## src/rtl/riscv_pkg.sv

```systemverilog
// Shared fetch-side definitions: datapath width, instruction size, fetch FSM encodings.
// Latency: none (declarations only).
// Backpressure: not applicable.
package riscv_pkg;

    localparam int XLEN        = 32;
    localparam int INSTR_BYTES = 4;

    // Canonical ADDI x0,x0,0; decode substitutes it for a flushed slot.
    localparam logic [31:0] NOP_INSTR = 32'h0000_0013;

    typedef enum logic [2:0] {
        S_IDLE = 3'd0,
        S_REQ  = 3'd1,
        S_WAIT = 3'd2,
        S_HOLD = 3'd3,
        S_TRAP = 3'd4
    } fetch_state_t;

endpackage

```

## src/rtl/pc_fetch_unit_if.sv

```systemverilog
// Fetch-side bus bundle: instruction-memory req/ready/rvalid channel plus the decode valid/ready channel.
// Latency: none (wires only).
// Backpressure: imem_ready stalls requests, if_ready stalls the decode hand-off.
interface pc_fetch_unit_if #(
    parameter int XLEN = riscv_pkg::XLEN
);
    logic            imem_req;
    logic [XLEN-1:0] imem_addr;
    logic            imem_ready;
    logic            imem_rvalid;
    logic [31:0]     imem_rdata;

    logic            if_valid;
    logic [XLEN-1:0] if_pc;
    logic [31:0]     if_instr;
    logic            if_ready;

    // Fetch unit side.
    modport master (
        output imem_req, imem_addr,
        input  imem_ready, imem_rvalid, imem_rdata,
        output if_valid, if_pc, if_instr,
        input  if_ready
    );

    // Memory / decode side.
    modport slave (
        input  imem_req, imem_addr,
        output imem_ready, imem_rvalid, imem_rdata,
        input  if_valid, if_pc, if_instr,
        output if_ready
    );
endinterface

```

## src/rtl/pc_fetch_unit.sv

```systemverilog
// PC owner and single-outstanding instruction fetcher feeding a one-entry decode buffer.
// Latency: REQ->WAIT->HOLD, one instruction per 3 cycles with zero-wait memory; redirect from HOLD requests the target next cycle.
// Backpressure: imem_ready holds the request (address stable); if_ready=0 holds the buffer and blocks the next fetch.
module pc_fetch_unit #(
    parameter int              XLEN     = riscv_pkg::XLEN,
    parameter logic [XLEN-1:0] RESET_PC = '0
) (
    input  logic              clk,
    input  logic              rst_n,
    input  logic              br_valid,
    input  logic              branch_taken,
    input  logic [XLEN-1:0]   br_target,
    output logic              misalign_exc,
    pc_fetch_unit_if.master   bus
);
    import riscv_pkg::*;

    fetch_state_t    state, state_n;
    logic [XLEN-1:0] pc, pc_n;
    logic [XLEN-1:0] addr_q;
    logic [XLEN-1:0] if_pc_q;
    logic [31:0]     if_instr_q;
    logic            valid_q;
    logic            kill, kill_n;
    logic            redir_pend, pend_n;
    logic            mis_q;

    logic            redir;
    logic [XLEN-1:0] tgt;
    logic            tgt_mis;
    logic            load_buf;
    logic            drop_buf;
    logic            to_trap;

    // Only a taken branch redirects; bit0 of the target is always cleared.
    assign redir   = br_valid & branch_taken;
    assign tgt     = br_target & {{(XLEN-1){1'b1}}, 1'b0};
    assign tgt_mis = tgt[1];

    // Next-state, next-PC and buffer-control decode.
    always_comb begin
        state_n  = state;
        pc_n     = pc;
        kill_n   = kill;
        pend_n   = redir_pend;
        load_buf = 1'b0;
        drop_buf = 1'b0;
        to_trap  = 1'b0;

        case (state)
            S_IDLE: begin
                if (redir && tgt_mis) begin
                    to_trap = 1'b1;
                end else begin
                    state_n = S_REQ;
                    if (redir) pc_n = tgt;
                end
            end
            S_REQ: begin
                if (redir && tgt_mis) begin
                    to_trap = 1'b1;
                end else begin
                    // The presented address must not move, so a redirect is parked in pc.
                    if (redir) begin
                        pc_n   = tgt;
                        pend_n = 1'b1;
                    end
                    if (bus.imem_ready) begin
                        state_n = S_WAIT;
                        kill_n  = redir | redir_pend;
                        pend_n  = 1'b0;
                    end
                end
            end
            S_WAIT: begin
                if (redir && tgt_mis) begin
                    to_trap = 1'b1;
                end else if (bus.imem_rvalid) begin
                    if (kill || redir) begin
                        kill_n  = 1'b0;
                        state_n = S_REQ;
                        if (redir) pc_n = tgt;
                    end else begin
                        load_buf = 1'b1;
                        state_n  = S_HOLD;
                    end
                end else if (redir) begin
                    kill_n = 1'b1;
                    pc_n   = tgt;
                end
            end
            S_HOLD: begin
                if (redir && tgt_mis) begin
                    to_trap = 1'b1;
                end else if (redir) begin
                    drop_buf = 1'b1;
                    pc_n     = tgt;
                    state_n  = S_REQ;
                end else if (bus.if_ready) begin
                    drop_buf = 1'b1;
                    pc_n     = if_pc_q + XLEN'(INSTR_BYTES);
                    state_n  = S_REQ;
                end
            end
            S_TRAP: begin
                state_n = S_TRAP;
            end
            default: begin
                state_n = S_IDLE;
            end
        endcase

        if (to_trap) begin
            state_n  = S_TRAP;
            kill_n   = 1'b0;
            pend_n   = 1'b0;
            drop_buf = 1'b1;
        end
    end

    // FSM, PC and redirect bookkeeping registers; the exception flag is sticky until reset.
    always_ff @(posedge clk or negedge rst_n) begin
        if (!rst_n) begin
            state      <= S_IDLE;
            pc         <= RESET_PC;
            kill       <= 1'b0;
            redir_pend <= 1'b0;
            mis_q      <= 1'b0;
        end else begin
            state      <= state_n;
            pc         <= pc_n;
            kill       <= kill_n;
            redir_pend <= pend_n;
            if (to_trap) mis_q <= 1'b1;
        end
    end

    // Request address is captured only on entry to S_REQ so it stays put while stalled.
    always_ff @(posedge clk or negedge rst_n) begin
        if (!rst_n) begin
            addr_q <= RESET_PC;
        end else if ((state != S_REQ) && (state_n == S_REQ)) begin
            addr_q <= pc_n;
        end
    end

    // One-entry output buffer toward decode.
    always_ff @(posedge clk or negedge rst_n) begin
        if (!rst_n) begin
            valid_q    <= 1'b0;
            if_pc_q    <= '0;
            if_instr_q <= '0;
        end else if (load_buf) begin
            valid_q    <= 1'b1;
            if_pc_q    <= addr_q;
            if_instr_q <= bus.imem_rdata;
        end else if (drop_buf) begin
            valid_q    <= 1'b0;
        end
    end

    assign bus.imem_req  = (state == S_REQ);
    assign bus.imem_addr = addr_q;
    // A redirect in the same cycle makes the buffered instruction wrong-path, so hide it.
    assign bus.if_valid  = valid_q & ~redir;
    assign bus.if_pc     = if_pc_q;
    assign bus.if_instr  = if_instr_q;
    assign misalign_exc  = mis_q;

endmodule

```

## src/flat_wrapper.sv

```systemverilog
// flat-port wrapper written by rule: the top's interface ports become plain ports
module pc_fetch_unit_flat import riscv_pkg::*;
#(
    parameter int              XLEN     = riscv_pkg::XLEN,
    parameter logic [XLEN-1:0] RESET_PC = '0
)
  (clk, rst_n, br_valid, branch_taken, br_target, misalign_exc, bus_imem_req, bus_imem_addr, bus_imem_ready, bus_imem_rvalid, bus_imem_rdata, bus_if_valid, bus_if_pc, bus_if_instr, bus_if_ready);
  pc_fetch_unit_if #(.XLEN(XLEN)) bus_i ();
  input  logic clk;
  input  logic rst_n;
  input  logic br_valid;
  input  logic branch_taken;
  input  logic [XLEN-1:0] br_target;
  output logic misalign_exc;
  output wire logic [$bits(bus_i.imem_req)-1:0] bus_imem_req;
  output wire logic [$bits(bus_i.imem_addr)-1:0] bus_imem_addr;
  input wire logic [$bits(bus_i.imem_ready)-1:0] bus_imem_ready;
  input wire logic [$bits(bus_i.imem_rvalid)-1:0] bus_imem_rvalid;
  input wire logic [$bits(bus_i.imem_rdata)-1:0] bus_imem_rdata;
  output wire logic [$bits(bus_i.if_valid)-1:0] bus_if_valid;
  output wire logic [$bits(bus_i.if_pc)-1:0] bus_if_pc;
  output wire logic [$bits(bus_i.if_instr)-1:0] bus_if_instr;
  input wire logic [$bits(bus_i.if_ready)-1:0] bus_if_ready;
  assign bus_imem_req = bus_i.imem_req;
  assign bus_imem_addr = bus_i.imem_addr;
  assign bus_i.imem_ready = bus_imem_ready;
  assign bus_i.imem_rvalid = bus_imem_rvalid;
  assign bus_i.imem_rdata = bus_imem_rdata;
  assign bus_if_valid = bus_i.if_valid;
  assign bus_if_pc = bus_i.if_pc;
  assign bus_if_instr = bus_i.if_instr;
  assign bus_i.if_ready = bus_if_ready;
  pc_fetch_unit #(.XLEN(XLEN), .RESET_PC(RESET_PC)) u_core (.clk(clk), .rst_n(rst_n), .br_valid(br_valid), .branch_taken(branch_taken), .br_target(br_target), .misalign_exc(misalign_exc), .bus(bus_i));
endmodule
```

## config.mk

```make
export PLATFORM = ihp-sg13g2
export DESIGN_NAME = pc_fetch_unit_flat
export DESIGN_NICKNAME = d
export VERILOG_FILES = /design/src/rtl/riscv_pkg.sv /design/src/rtl/pc_fetch_unit_if.sv /design/src/rtl/pc_fetch_unit.sv /design/src/flat_wrapper.sv
export SDC_FILE = /design/constraint.sdc
export NUM_CORES = 1
export LEC_CHECK = 0
export BUFFER_PORTS_ARGS = -buffer_cell sg13g2_buf_1
export CORE_ASPECT_RATIO = 0.9
export CORE_UTILIZATION = 54
export DETAILED_ROUTE_END_ITERATION = 10
export PLACE_DENSITY = 0.83
export SETUP_SLACK_MARGIN = 0.4
export SLEW_MARGIN = 20
export SYNTH_ARGS = -nofsm -noshare
export SYNTH_HDL_FRONTEND = slang
export SYNTH_SLANG_ARGS = --single-unit
```

## constraint.sdc

```tcl
create_clock -name clk -period 2.2 [get_ports clk]
set_input_delay 0.66 -clock clk [delete_from_list [all_inputs] [get_ports clk]]
set_output_delay 0.66 -clock clk [all_outputs]
set_load 0.05 [all_outputs]
```

==> results.toml, run 1 <==
[routing]
routed_via_density = 6.740
route.detailed.drc = 0
wl_mm = 28.74
drt_iter0_drc = 458
drtAntennaViolNets = 0
drt-pass1-iter-count = 5
num_vias = 5803
routedWlPerCell_um = 33.38

[floorplanning]
die_x_um = 191.5
dieArea_sq_um = 33680
core_sq_um = 21230
fp-row-count = 36
tapCellCount = 0
initial_core_util_pct = 56.08
dieHeight_um = 175.9
ios = 170

[synth]
syn-instance-count = 603
synth.net_count = 674
ys_seq_area_share_pct = 55.56
synth.largest_area_cell = "dfrbpq_1"
synth_seq_cells = 135
syn_area_per_cell_sq_um = 19.74
synth_area_sq_um = 11900
yosysWarnings = 1
yosys-top-cells-area = "dfrbpq_1, mux2_1, o21ai_1"
synth_top_cell_area_share_pct = 55.56
post_synth_num_cell_types = 29

[worst_setup_path]
start_kind = "input pin"
slowest_delay_ns = 0.25
crit_path_top_delay_cell = "buf_1"
crit_path_end_kind = "register"
crit_type = "input pin to register"
crit_chain = "buf_1 > buf_2 > nor2_1 > a22oi_1 > buf_1 > a221oi_1 > a221oi_1 > mux2_1"
critPathArrivalTime_ns = 1.99
crit_fanout = 8
required_ns = 2.46

[sta]
fin_crit_sh_pct = 78.62
drv_slew = 0
tightest_slew_ns = 0.4040
rsz0062_at_grt = "no"
max-slew-margin-rel_pct = 83.89
period_needed_ns = 1.730
timing.hold.ws_ns = 0.2904
fin_setup_tns_ns = 0
finalSetupViolations = 0
max_freq_mhz = 578.2
hold_violations = 0
skew_ns = 0.01674
drv_fanout = 1

[layout]
seqCellArea_sq_um = 6613
multi_input_area_sq_um = 4730
area_growth_pct = 25.56
num_antenna_cells = 0
layout-drive-gt1-share_pct = 8.711
layout.cells.non_filler = 861
fill_cells = 912
nets = 927

[placement]
place_hpwl_mm = 21.76
globalplace.congestion = 0.5562
dp_cells = 800
port_buffers = 168

[pwr]
peakVddDrop_uv = 11610
p_per_area_nw_per_um2 = 792.1
total_leakage_power_uw = 0.5095

[clocking]
cts-buffers-inserted = 49
cts_tree = "done"
cts_root_buf = "buf_8"
cts.clk_slew.worst_paths_ns = 0.02
cts_buffer_depth = 3
cts_sinks = 135
htreeDepth = 5
insertion_delay_ns = 0.38

[grt]
grtUsageTotal_pct = 11.48
first_global_vias = 5908
antenna_found_initial = 0
grt_pass1_wl_mm = 43.78
grt_overflow = 0
grt_max_degree = 17

[outcome]
status = "finished, violations left"
violations = "max-fanout violations"

[hold_path]
hold_class = "register to register"

[flow_run]
maxCapViolCount = 0
[registers in the layout, summed over array words and instances (netlist names)]
register              flops
u_core.bus.if_instr      32
u_core.bus.if_pc         32
u_core.bus.imem_addr     32
u_core.pc                32
u_core.state              3
u_core.kill               1
u_core.misalign_exc       1
u_core.redir_pend         1
u_core.valid_q            1
[metal layers]
layer   GRT usage (%)  wire (um)
Metal2          29.63      14540
Metal3          16.94      12070
Metal4         0.7644       2116
Metal5              0         19
[synth_stat cells]
master,number
nand3_1,14
dfrbpq_1,135
nor2b_1,8
buf_1,33
buf_4,1
a22oi_1,26
and4_1,5
inv_1,30
nor4_1,6
nor4_2,2
nand2b_1,8
a221oi_1,17
and2_1,11
or2_1,2
a21oi_1,18
buf_8,3
nand3b_1,4
mux2_1,99
o21ai_1,52
and3_1,2
xnor2_1,8
a21o_1,5
or4_1,1
nand2_1,35
xor2_1,11
nor2_1,26
buf_2,10
nand4_1,14
nor3_1,17
[report_power, final]
| group | internal (uW) | switching (uW) |
|---|---|---|
| registers | 4790 | 553 |
| logic | 1160 | 2280 |
| clock network | 2160 | 899 |
[cell type report]
type	count	share of cell area, %
flip-flops and latches	135	44.25
multi-input cells	391	31.65
repair buffers	249	12.70
clock buffers	49	10.06
inverters	30	1.093
clock inverters	7	0.2549
[worst paths after layout]
kind / start / to / slack (ns) / cells past startpoint
max in group asynchronous: rst_n / u_core.misalign_exc / 1.01 / 3
worst max-delay path: br_target[1] / u_core.bus.imem_addr[19] / 0.47 / 8
worst max register to register: u_core.bus.if_pc[2] / u_core.bus.imem_addr[24] / 0.54 / 7
worst min register to register: u_core.misalign_exc / u_core.misalign_exc / 0.29 / 2
worst min-delay path: u_core.misalign_exc / u_core.misalign_exc / 0.29 / 2
min in group asynchronous: rst_n / u_core.bus.imem_addr[13] / 0.72 / 2
[worst max-delay path: cells and delay by family]
family / cells / cell delay [ns]
muxes: 1 / 0.14
and+or+nand+nor: 1 / 0.08
AOI/OAI and AO/OA: 3 / 0.53
buffers and inverters: 3 / 0.57
[placed cells by master (no fill, tap or decap), types with 4 or more instances in the layout]
master	instances
and2_1	11
o21ai_1	52
nand3_1	14
a22oi_1	26
mux2_1	99
nand2b_1	8
xnor2_1	8
nor3_1	17
xor2_1	11
nand2_1	33
nor2b_1	7
nand3b_1	4
buf_4	5
buf_16	16
inv_1	37
nor2_1	24
buf_2	12
nor4_1	6
a21o_1	5
buf_1	230
nand4_1	14
a21oi_1	18
and4_1	5
a221oi_1	17
dfrbpq_1	135
buf_8	35
[logic make-up (layout without fill, tap and decap cells)]
group	count (synthesis)	in the layout	share of synthesized area (%)
xor+xnor	19	19	2.317
compound gates	118	118	10.31
simple gates	155	155	11.86
flops	135	135	55.56
buf+inv	77	335	4.862
mux	99	99	15.09
[metrics by stage]
step	setup slack [ns]	utilization, %	instance area (sq um)	power (uW)
after floorplan	0.3653	-	11900	7792
after global placement	0.1778	62.76	13320	8612
after detailed placement	0.1206	62.76	13320	8747
after CTS	0.4386	70.15	14890	11840
after global routing	0.4125	70.41	14950	12300
final	0.4704	70.41	14950	11840
[timing repair]
| action | CTS | global route |
|---|---|---|
| setup endpoints to repair | 2 | 4 |
| resized for setup | 5 | 4 |
| pin swaps | 1 | 3 |
| setup buffers | 1 | 4 |
| hold buffers | 0 | 0 |
(Power assumes the default switching activity.)
==> run 2: changes to the inputs <==
--- a/config.mk
+++ b/config.mk
@@ -7,9 +7,9 @@
 export LEC_CHECK = 0
 export BUFFER_PORTS_ARGS = -buffer_cell sg13g2_buf_1
 export CORE_ASPECT_RATIO = 0.9
-export CORE_UTILIZATION = 54
+export CORE_UTILIZATION = 49
 export DETAILED_ROUTE_END_ITERATION = 10
-export PLACE_DENSITY = 0.83
+export PLACE_DENSITY = 0.79
 export SETUP_SLACK_MARGIN = 0.4
 export SLEW_MARGIN = 20
 export SYNTH_ARGS = -nofsm -noshare
==> constraint.sdc (replaced) <==
create_clock -name clk -period 1.5 [get_ports clk]
set_input_delay 0.45 -clock clk [delete_from_list [all_inputs] [get_ports clk]]
set_output_delay 0.45 -clock clk [all_outputs]
set_load 0.05 [all_outputs]
==> run 2 against run 1 <==
Utilization grew 18 points. Final cell count rose by 26%. Wire length is 57% higher. Critical endpoint is now u_core.bus.imem_addr[26]. Total power is 94% higher. Via count rose by 33%. Sequential share of layout area down 12 points. Final area grew 40%. Clock skew shrank 0.0056 ns. Combinational power rose to 2.9 times the previous value. Register-to-register slack got worse by 0.68 ns. The flow finishes with violations (max-fanout violations, negative setup slack).
==> results.toml, run 2 (synthesis gave the netlist of run 1 again) <==
[worst_setup_path]
reg2regPathDepth = 8
crit_path_end_kind = "register"
critPathArrivalTime_ns = 1.89
required_ns = 1.75
r2r_setup_slack_ns = -0.14
crit_type = "register to register"
start_kind = "register"
timing.rr.end = "u_core.bus.imem_addr[26]"
rr_startpoint = "u_core.bus.if_pc[12]"
crit_fanout = 7

[grt]
grt_pass1_wl_mm = 55.85
grtUsageTotal_pct = 13.67
grt_use_metal3_pct = 19.65
grt_use_metal2_pct = 35.37
first_global_vias = 6905
antenna_found_initial = 0
use_metal4_pct = 1.424
grt_max_degree = 17
grt.busiest_layer = "Metal2"
grt_overflow = 0

[layout]
fill_cells = 533
num_antenna_cells = 0
mostFrequentLayoutCells = "buf_1, buf_8, dfrbpq_2, mux2_1, buf_16"
layout.cells.non_filler = 1086
layout-drive-gt1-share_pct = 41.07
seqCellArea_sq_um = 6795
nets = 1150
final_common_cell = "buf_1"
area_growth_pct = 75.49
final_area_sq_um = 20890
multi_input_area_sq_um = 4970

[sta]
timing.hold.ws_ns = 0.2674
rsz0062_at_grt = "yes"
max-slew-margin-rel_pct = 84.17
finalSetupViolations = 17
drv_slew = 0
drv_fanout = 1
skew_ns = 0.01113
finalWorstSetupSlack_ns = -0.1398
fin_crit_sh_pct = 109.3
tightest_slew_ns = 0.3969
max_freq_mhz = 609.8
period_needed_ns = 1.640
fin_setup_tns_ns = -0.9753
hold_violations = 0

[outcome]
violations = "max-fanout violations, negative setup slack"
status = "finished, violations left"

[clocking]
cts.clk_slew.worst_paths_ns = 0.03
cts_root_buf = "buf_8"
cts-buffers-inserted = 49
insertion_delay_ns = 0.38
cts_sinks = 135
cts_buffer_depth = 3
htreeDepth = 5
cts_tree = "done"

[routing]
drt_iter0_drc = 1000
wl_mm = 45.07
routedWlPerCell_um = 41.50
num_vias = 7722
routed_via_density = 7.110
drt-pass1-iter-count = 5
drtAntennaViolNets = 0
route.detailed.drc = 0

[floorplanning]
fp-row-count = 38
die_x_um = 199.3
tapCellCount = 0
initial_core_util_pct = 50.63
core_sq_um = 23510
ios = 170
dieHeight_um = 182.9
dieArea_sq_um = 36440

[pwr]
p_per_area_nw_per_um2 = 1097
peakVddDrop_uv = 29940
p_total_uw = 22930
total_leakage_power_uw = 0.4807

[hold_path]
hold_class = "input pin to register"
hp-start = "bus_imem_rdata[7]"
worstHoldPathCells = 2
min_to = "u_core.bus.if_instr[7]"

[placement]
place_hpwl_mm = 23.10
port_buffers = 168
globalplace.congestion = 0.5741
dp_cells = 857
dpl-instance-area_sq_um = 14450

[flow_run]
maxCapViolCount = 0
## run 2: worst max path at each step
| stage | start | end |
|---|---|---|
| after floorplan | u_core.bus.if_pc[18] | u_core.bus.imem_addr[25] |
| after global placement | br_valid | u_core.bus.imem_addr[26] |
| after detailed placement | br_valid | u_core.bus.imem_addr[26] |
| after CTS | u_core.bus.if_pc[9] | u_core.bus.imem_addr[26] |
| after global routing | u_core.bus.if_pc[12] | u_core.bus.imem_addr[25] |
| final | u_core.bus.if_pc[12] | u_core.bus.imem_addr[26] |
## run 2: repair_timing
item / CTS / global route
setup buffers: 111 / 60
gates resized for setup: 489 / 90
pin swaps: 40 / 38
setup endpoints to repair: 229 / 221
hold buffers: 0 / 0
## run 2: final cells by class
type                            instances  area share [%]
Clock inverter                          7          0.1824
Clock buffer                           51           7.269
Multi-Input combinational cell        391           23.79
Inverter                               30          0.8077
Timing Repair Buffer                  472           35.43
Sequential cell                       135           32.53
## run 2: routing by layer
layer | wire (um) | up-vias
Metal5 | 228 | -
Metal4 | 6179 | 47
Metal3 | 17340 | 782
Metal2 | 21330 | 3660
Metal1 | - | 3233
## run 2: through the flow
stage	setup slack, ns	util [%]
finish	-0.1398	88.86
global route	-0.1604	88.86
CTS	0.08398	82.85
detailed placement	-0.1649	61.46
global placement	-0.1127	61.46
floorplan	0.06197	-
## run 2: critical path, cell delays in order (launching register included)
cell	delay, ns
dfrbpq_2	0.24
nand3_1	0.21
or4_1	0.27
buf_8	0.11
nor4_2	0.12
mux2_1	0.20
o21ai_1	0.13
buf_2	0.14
mux2_1	0.10
## run 2: where the power goes
| group | switching [uW] | total (uW) | internal (uW) |
|---|---|---|---|
| Combinational | 4710 | 10100 | 5350 |
| Clock | 1470 | 4660 | 3190 |
| Sequential | 966 | 8200 | 7240 |
==> run 3: changes to the inputs <==
--- a/config.mk
+++ b/config.mk
@@ -7,9 +7,9 @@
 export LEC_CHECK = 0
 export BUFFER_PORTS_ARGS = -buffer_cell sg13g2_buf_1
 export CORE_ASPECT_RATIO = 0.9
-export CORE_UTILIZATION = 49
+export CORE_UTILIZATION = 40
 export DETAILED_ROUTE_END_ITERATION = 10
-export PLACE_DENSITY = 0.79
+export PLACE_DENSITY = 0.67
 export SETUP_SLACK_MARGIN = 0.4
 export SLEW_MARGIN = 20
 export SYNTH_ARGS = -nofsm -noshare
==> run 3 against run 2 <==
The run still ends with max-fanout violations, negative setup slack unresolved. Final area is 2.2% higher. Largest cell class unchanged. Utilization is 15 points lower. Clock power is 2% lower. Sequential power is 1% lower. Largest power group unchanged.
==> results.toml, run 3 (synthesis gave the netlist of run 1 again) <==
[outcome]
status = "finished, violations left"
violations = "max-fanout violations, negative setup slack"

[placement]
place_hpwl_mm = 23.80
port_buffers = 168
dp_slack_ns = -0.1672
globalplace.congestion = 0.5672
dp_cells = 869
dpl-instance-area_sq_um = 14410

[worst_setup_path]
critPathArrivalTime_ns = 1.79
crit_chain = "nand4_1 > buf_2 > or4_1 > buf_2 > nor3_2 > mux2_1 > o21ai_1 > mux2_1"
crit_fanout = 3
reg2regPathDepth = 8
crit_type = "register to register"
required_ns = 1.75
rr_startpoint = "u_core.bus.if_pc[20]"
crit_path_end_kind = "register"
path_delay_family = "simple AND/OR/NAND/NOR gates"
crit_buf_inv = 2
timing.rr.end = "u_core.bus.imem_addr[23]"
slowest_delay_ns = 0.20
start_kind = "register"
crit_path_top_delay_cell = "dfrbpq_2"
r2r_setup_slack_ns = -0.04

[sta]
tightest_slew_ns = 0.2914
timing.hold.ws_ns = 0.2707
drv_slew = 0
drv_fanout = 1
max_freq_mhz = 649.7
hold_violations = 0
max-slew-margin-rel_pct = 88.38
finalWorstSetupSlack_ns = -0.03909
period_needed_ns = 1.539
fin_crit_sh_pct = 102.6
rsz0062_at_grt = "yes"
finalSetupViolations = 4
skew_ns = 0.009084

[layout]
layout-drive-gt1-share_pct = 39.05
final_area_sq_um = 21360
final_common_cell = "buf_1"
num_antenna_cells = 0
nets = 1175
mostFrequentLayoutCells = "buf_1, buf_8, dfrbpq_2, mux2_1, buf_16"
layout.cells.non_filler = 1114
area_growth_pct = 79.42
final_util_pct = 74.15

[pwr]
total_leakage_power_uw = 0.7727
p_per_area_nw_per_um2 = 1058
peakVddDrop_uv = 14550

[clocking]
cts_root_buf = "buf_8"
cts_sinks = 135
cts.clk_slew.worst_paths_ns = 0.03
cts_hold_buffers = 0
cts_tree = "done"
cts_buffer_depth = 3
cts-buffers-inserted = 49
htreeDepth = 5
insertion_delay_ns = 0.37

[routing]
routed_via_density = 6.415
num_vias = 7146
drtAntennaViolNets = 0
route.detailed.drc = 0
drt_iter0_drc = 641
routedWlPerCell_um = 35.16
drt-pass1-iter-count = 5
wl_mm = 39.17

[grt]
antenna_found_initial = 0
grtUsageTotal_pct = 10.91
first_global_vias = 6896
grt_pass1_wl_mm = 52.67
grt_overflow = 0
grt_max_degree = 17

[flow_run]
maxCapViolCount = 0

[floorplanning]
die_x_um = 216.8
dieHeight_um = 198.7
tapCellCount = 0
fp-row-count = 42
dieArea_sq_um = 43080
core_sq_um = 28810
initial_core_util_pct = 41.33
ios = 170

[hold_path]
hold_class = "input pin to register"
worstHoldPathCells = 2
min_to = "u_core.bus.if_instr[11]"
hp-start = "bus_imem_rdata[11]"
run 3: changes by cell type in the layout (fill, tap and decap cells not counted), moves of 2 or more:
cell,before,now
and2_1,5,8
nand2_2,18,12
buf_4,13,10
nand2_1,17,23
inv_2,3,1
buf_16,55,68
buf_1,238,267
buf_8,175,164
and2_2,6,3
run 3: power by group:
group          switching [uW]  total, uW  internal [uW]
registers                 871       8110           7240
clock network            1370       4580           3210
logic                    4480       9920           5440
total                    6720      22600          15900
run 3: worst max path at each step:
stage | end | cells past startpoint | slack [ns] | from
after floorplan | u_core.bus.imem_addr[25] | 7 | 0.06 | u_core.bus.if_pc[18]
after global placement | u_core.bus.imem_addr[26] | 8 | -0.13 | branch_taken
after detailed placement | u_core.bus.imem_addr[26] | 8 | -0.17 | br_valid
after CTS | u_core.bus.imem_addr[24] | 8 | 0.05 | u_core.bus.if_pc[2]
after global routing | u_core.bus.imem_addr[13] | 9 | -0.12 | u_core.bus.if_pc[4]
final | u_core.bus.imem_addr[23] | 8 | -0.04 | u_core.bus.if_pc[20]
run 3: per-layer routing:
layer	wire length (um)	part of all wire, %	track usage [%]	vias to the layer above
Metal2	19830	51	27.40	3471
Metal4	2574	6.6	0.4568	0
Metal5	0	0	0	-
Metal1	-	-	-	3290
Metal3	16770	43	17.06	385
run 3: layout make-up:
cell class | instances | area, sq um
multi-input cells | 391 | 4939
flip-flops and latches | 135 | 6795
fillers | 1018 | 7446
clock buffers | 54 | 1540
clock inverters | 7 | 38.10
repair buffers | 497 | 7876
inverters | 30 | 170.6
run 3: repair_timing:
item,CTS,global route
setup buffers,115,69
cloned,0,0
setup endpoints to repair,228,225
gates resized for setup,486,103
pin swaps,28,48
run 3: worst register-to-register path, stage delays in order (launching register included):
cell and delay [ns]:
dfrbpq_2 0.20, nand4_1 0.15, buf_2 0.12, or4_1 0.21, buf_2 0.10, nor3_2 0.10, mux2_1 0.20, o21ai_1 0.19
mux2_1 0.15
run 3: per-stage QoR:
step	total power [uW]	TNS (ns)
5_1_grt	23320	-1.561
2_1_floorplan	11900	0
3_3_place_gp	13300	-2.163
3_5_place_dp	13430	-4.551
6_report	22610	-0.1291
4_1_cts	21300	0
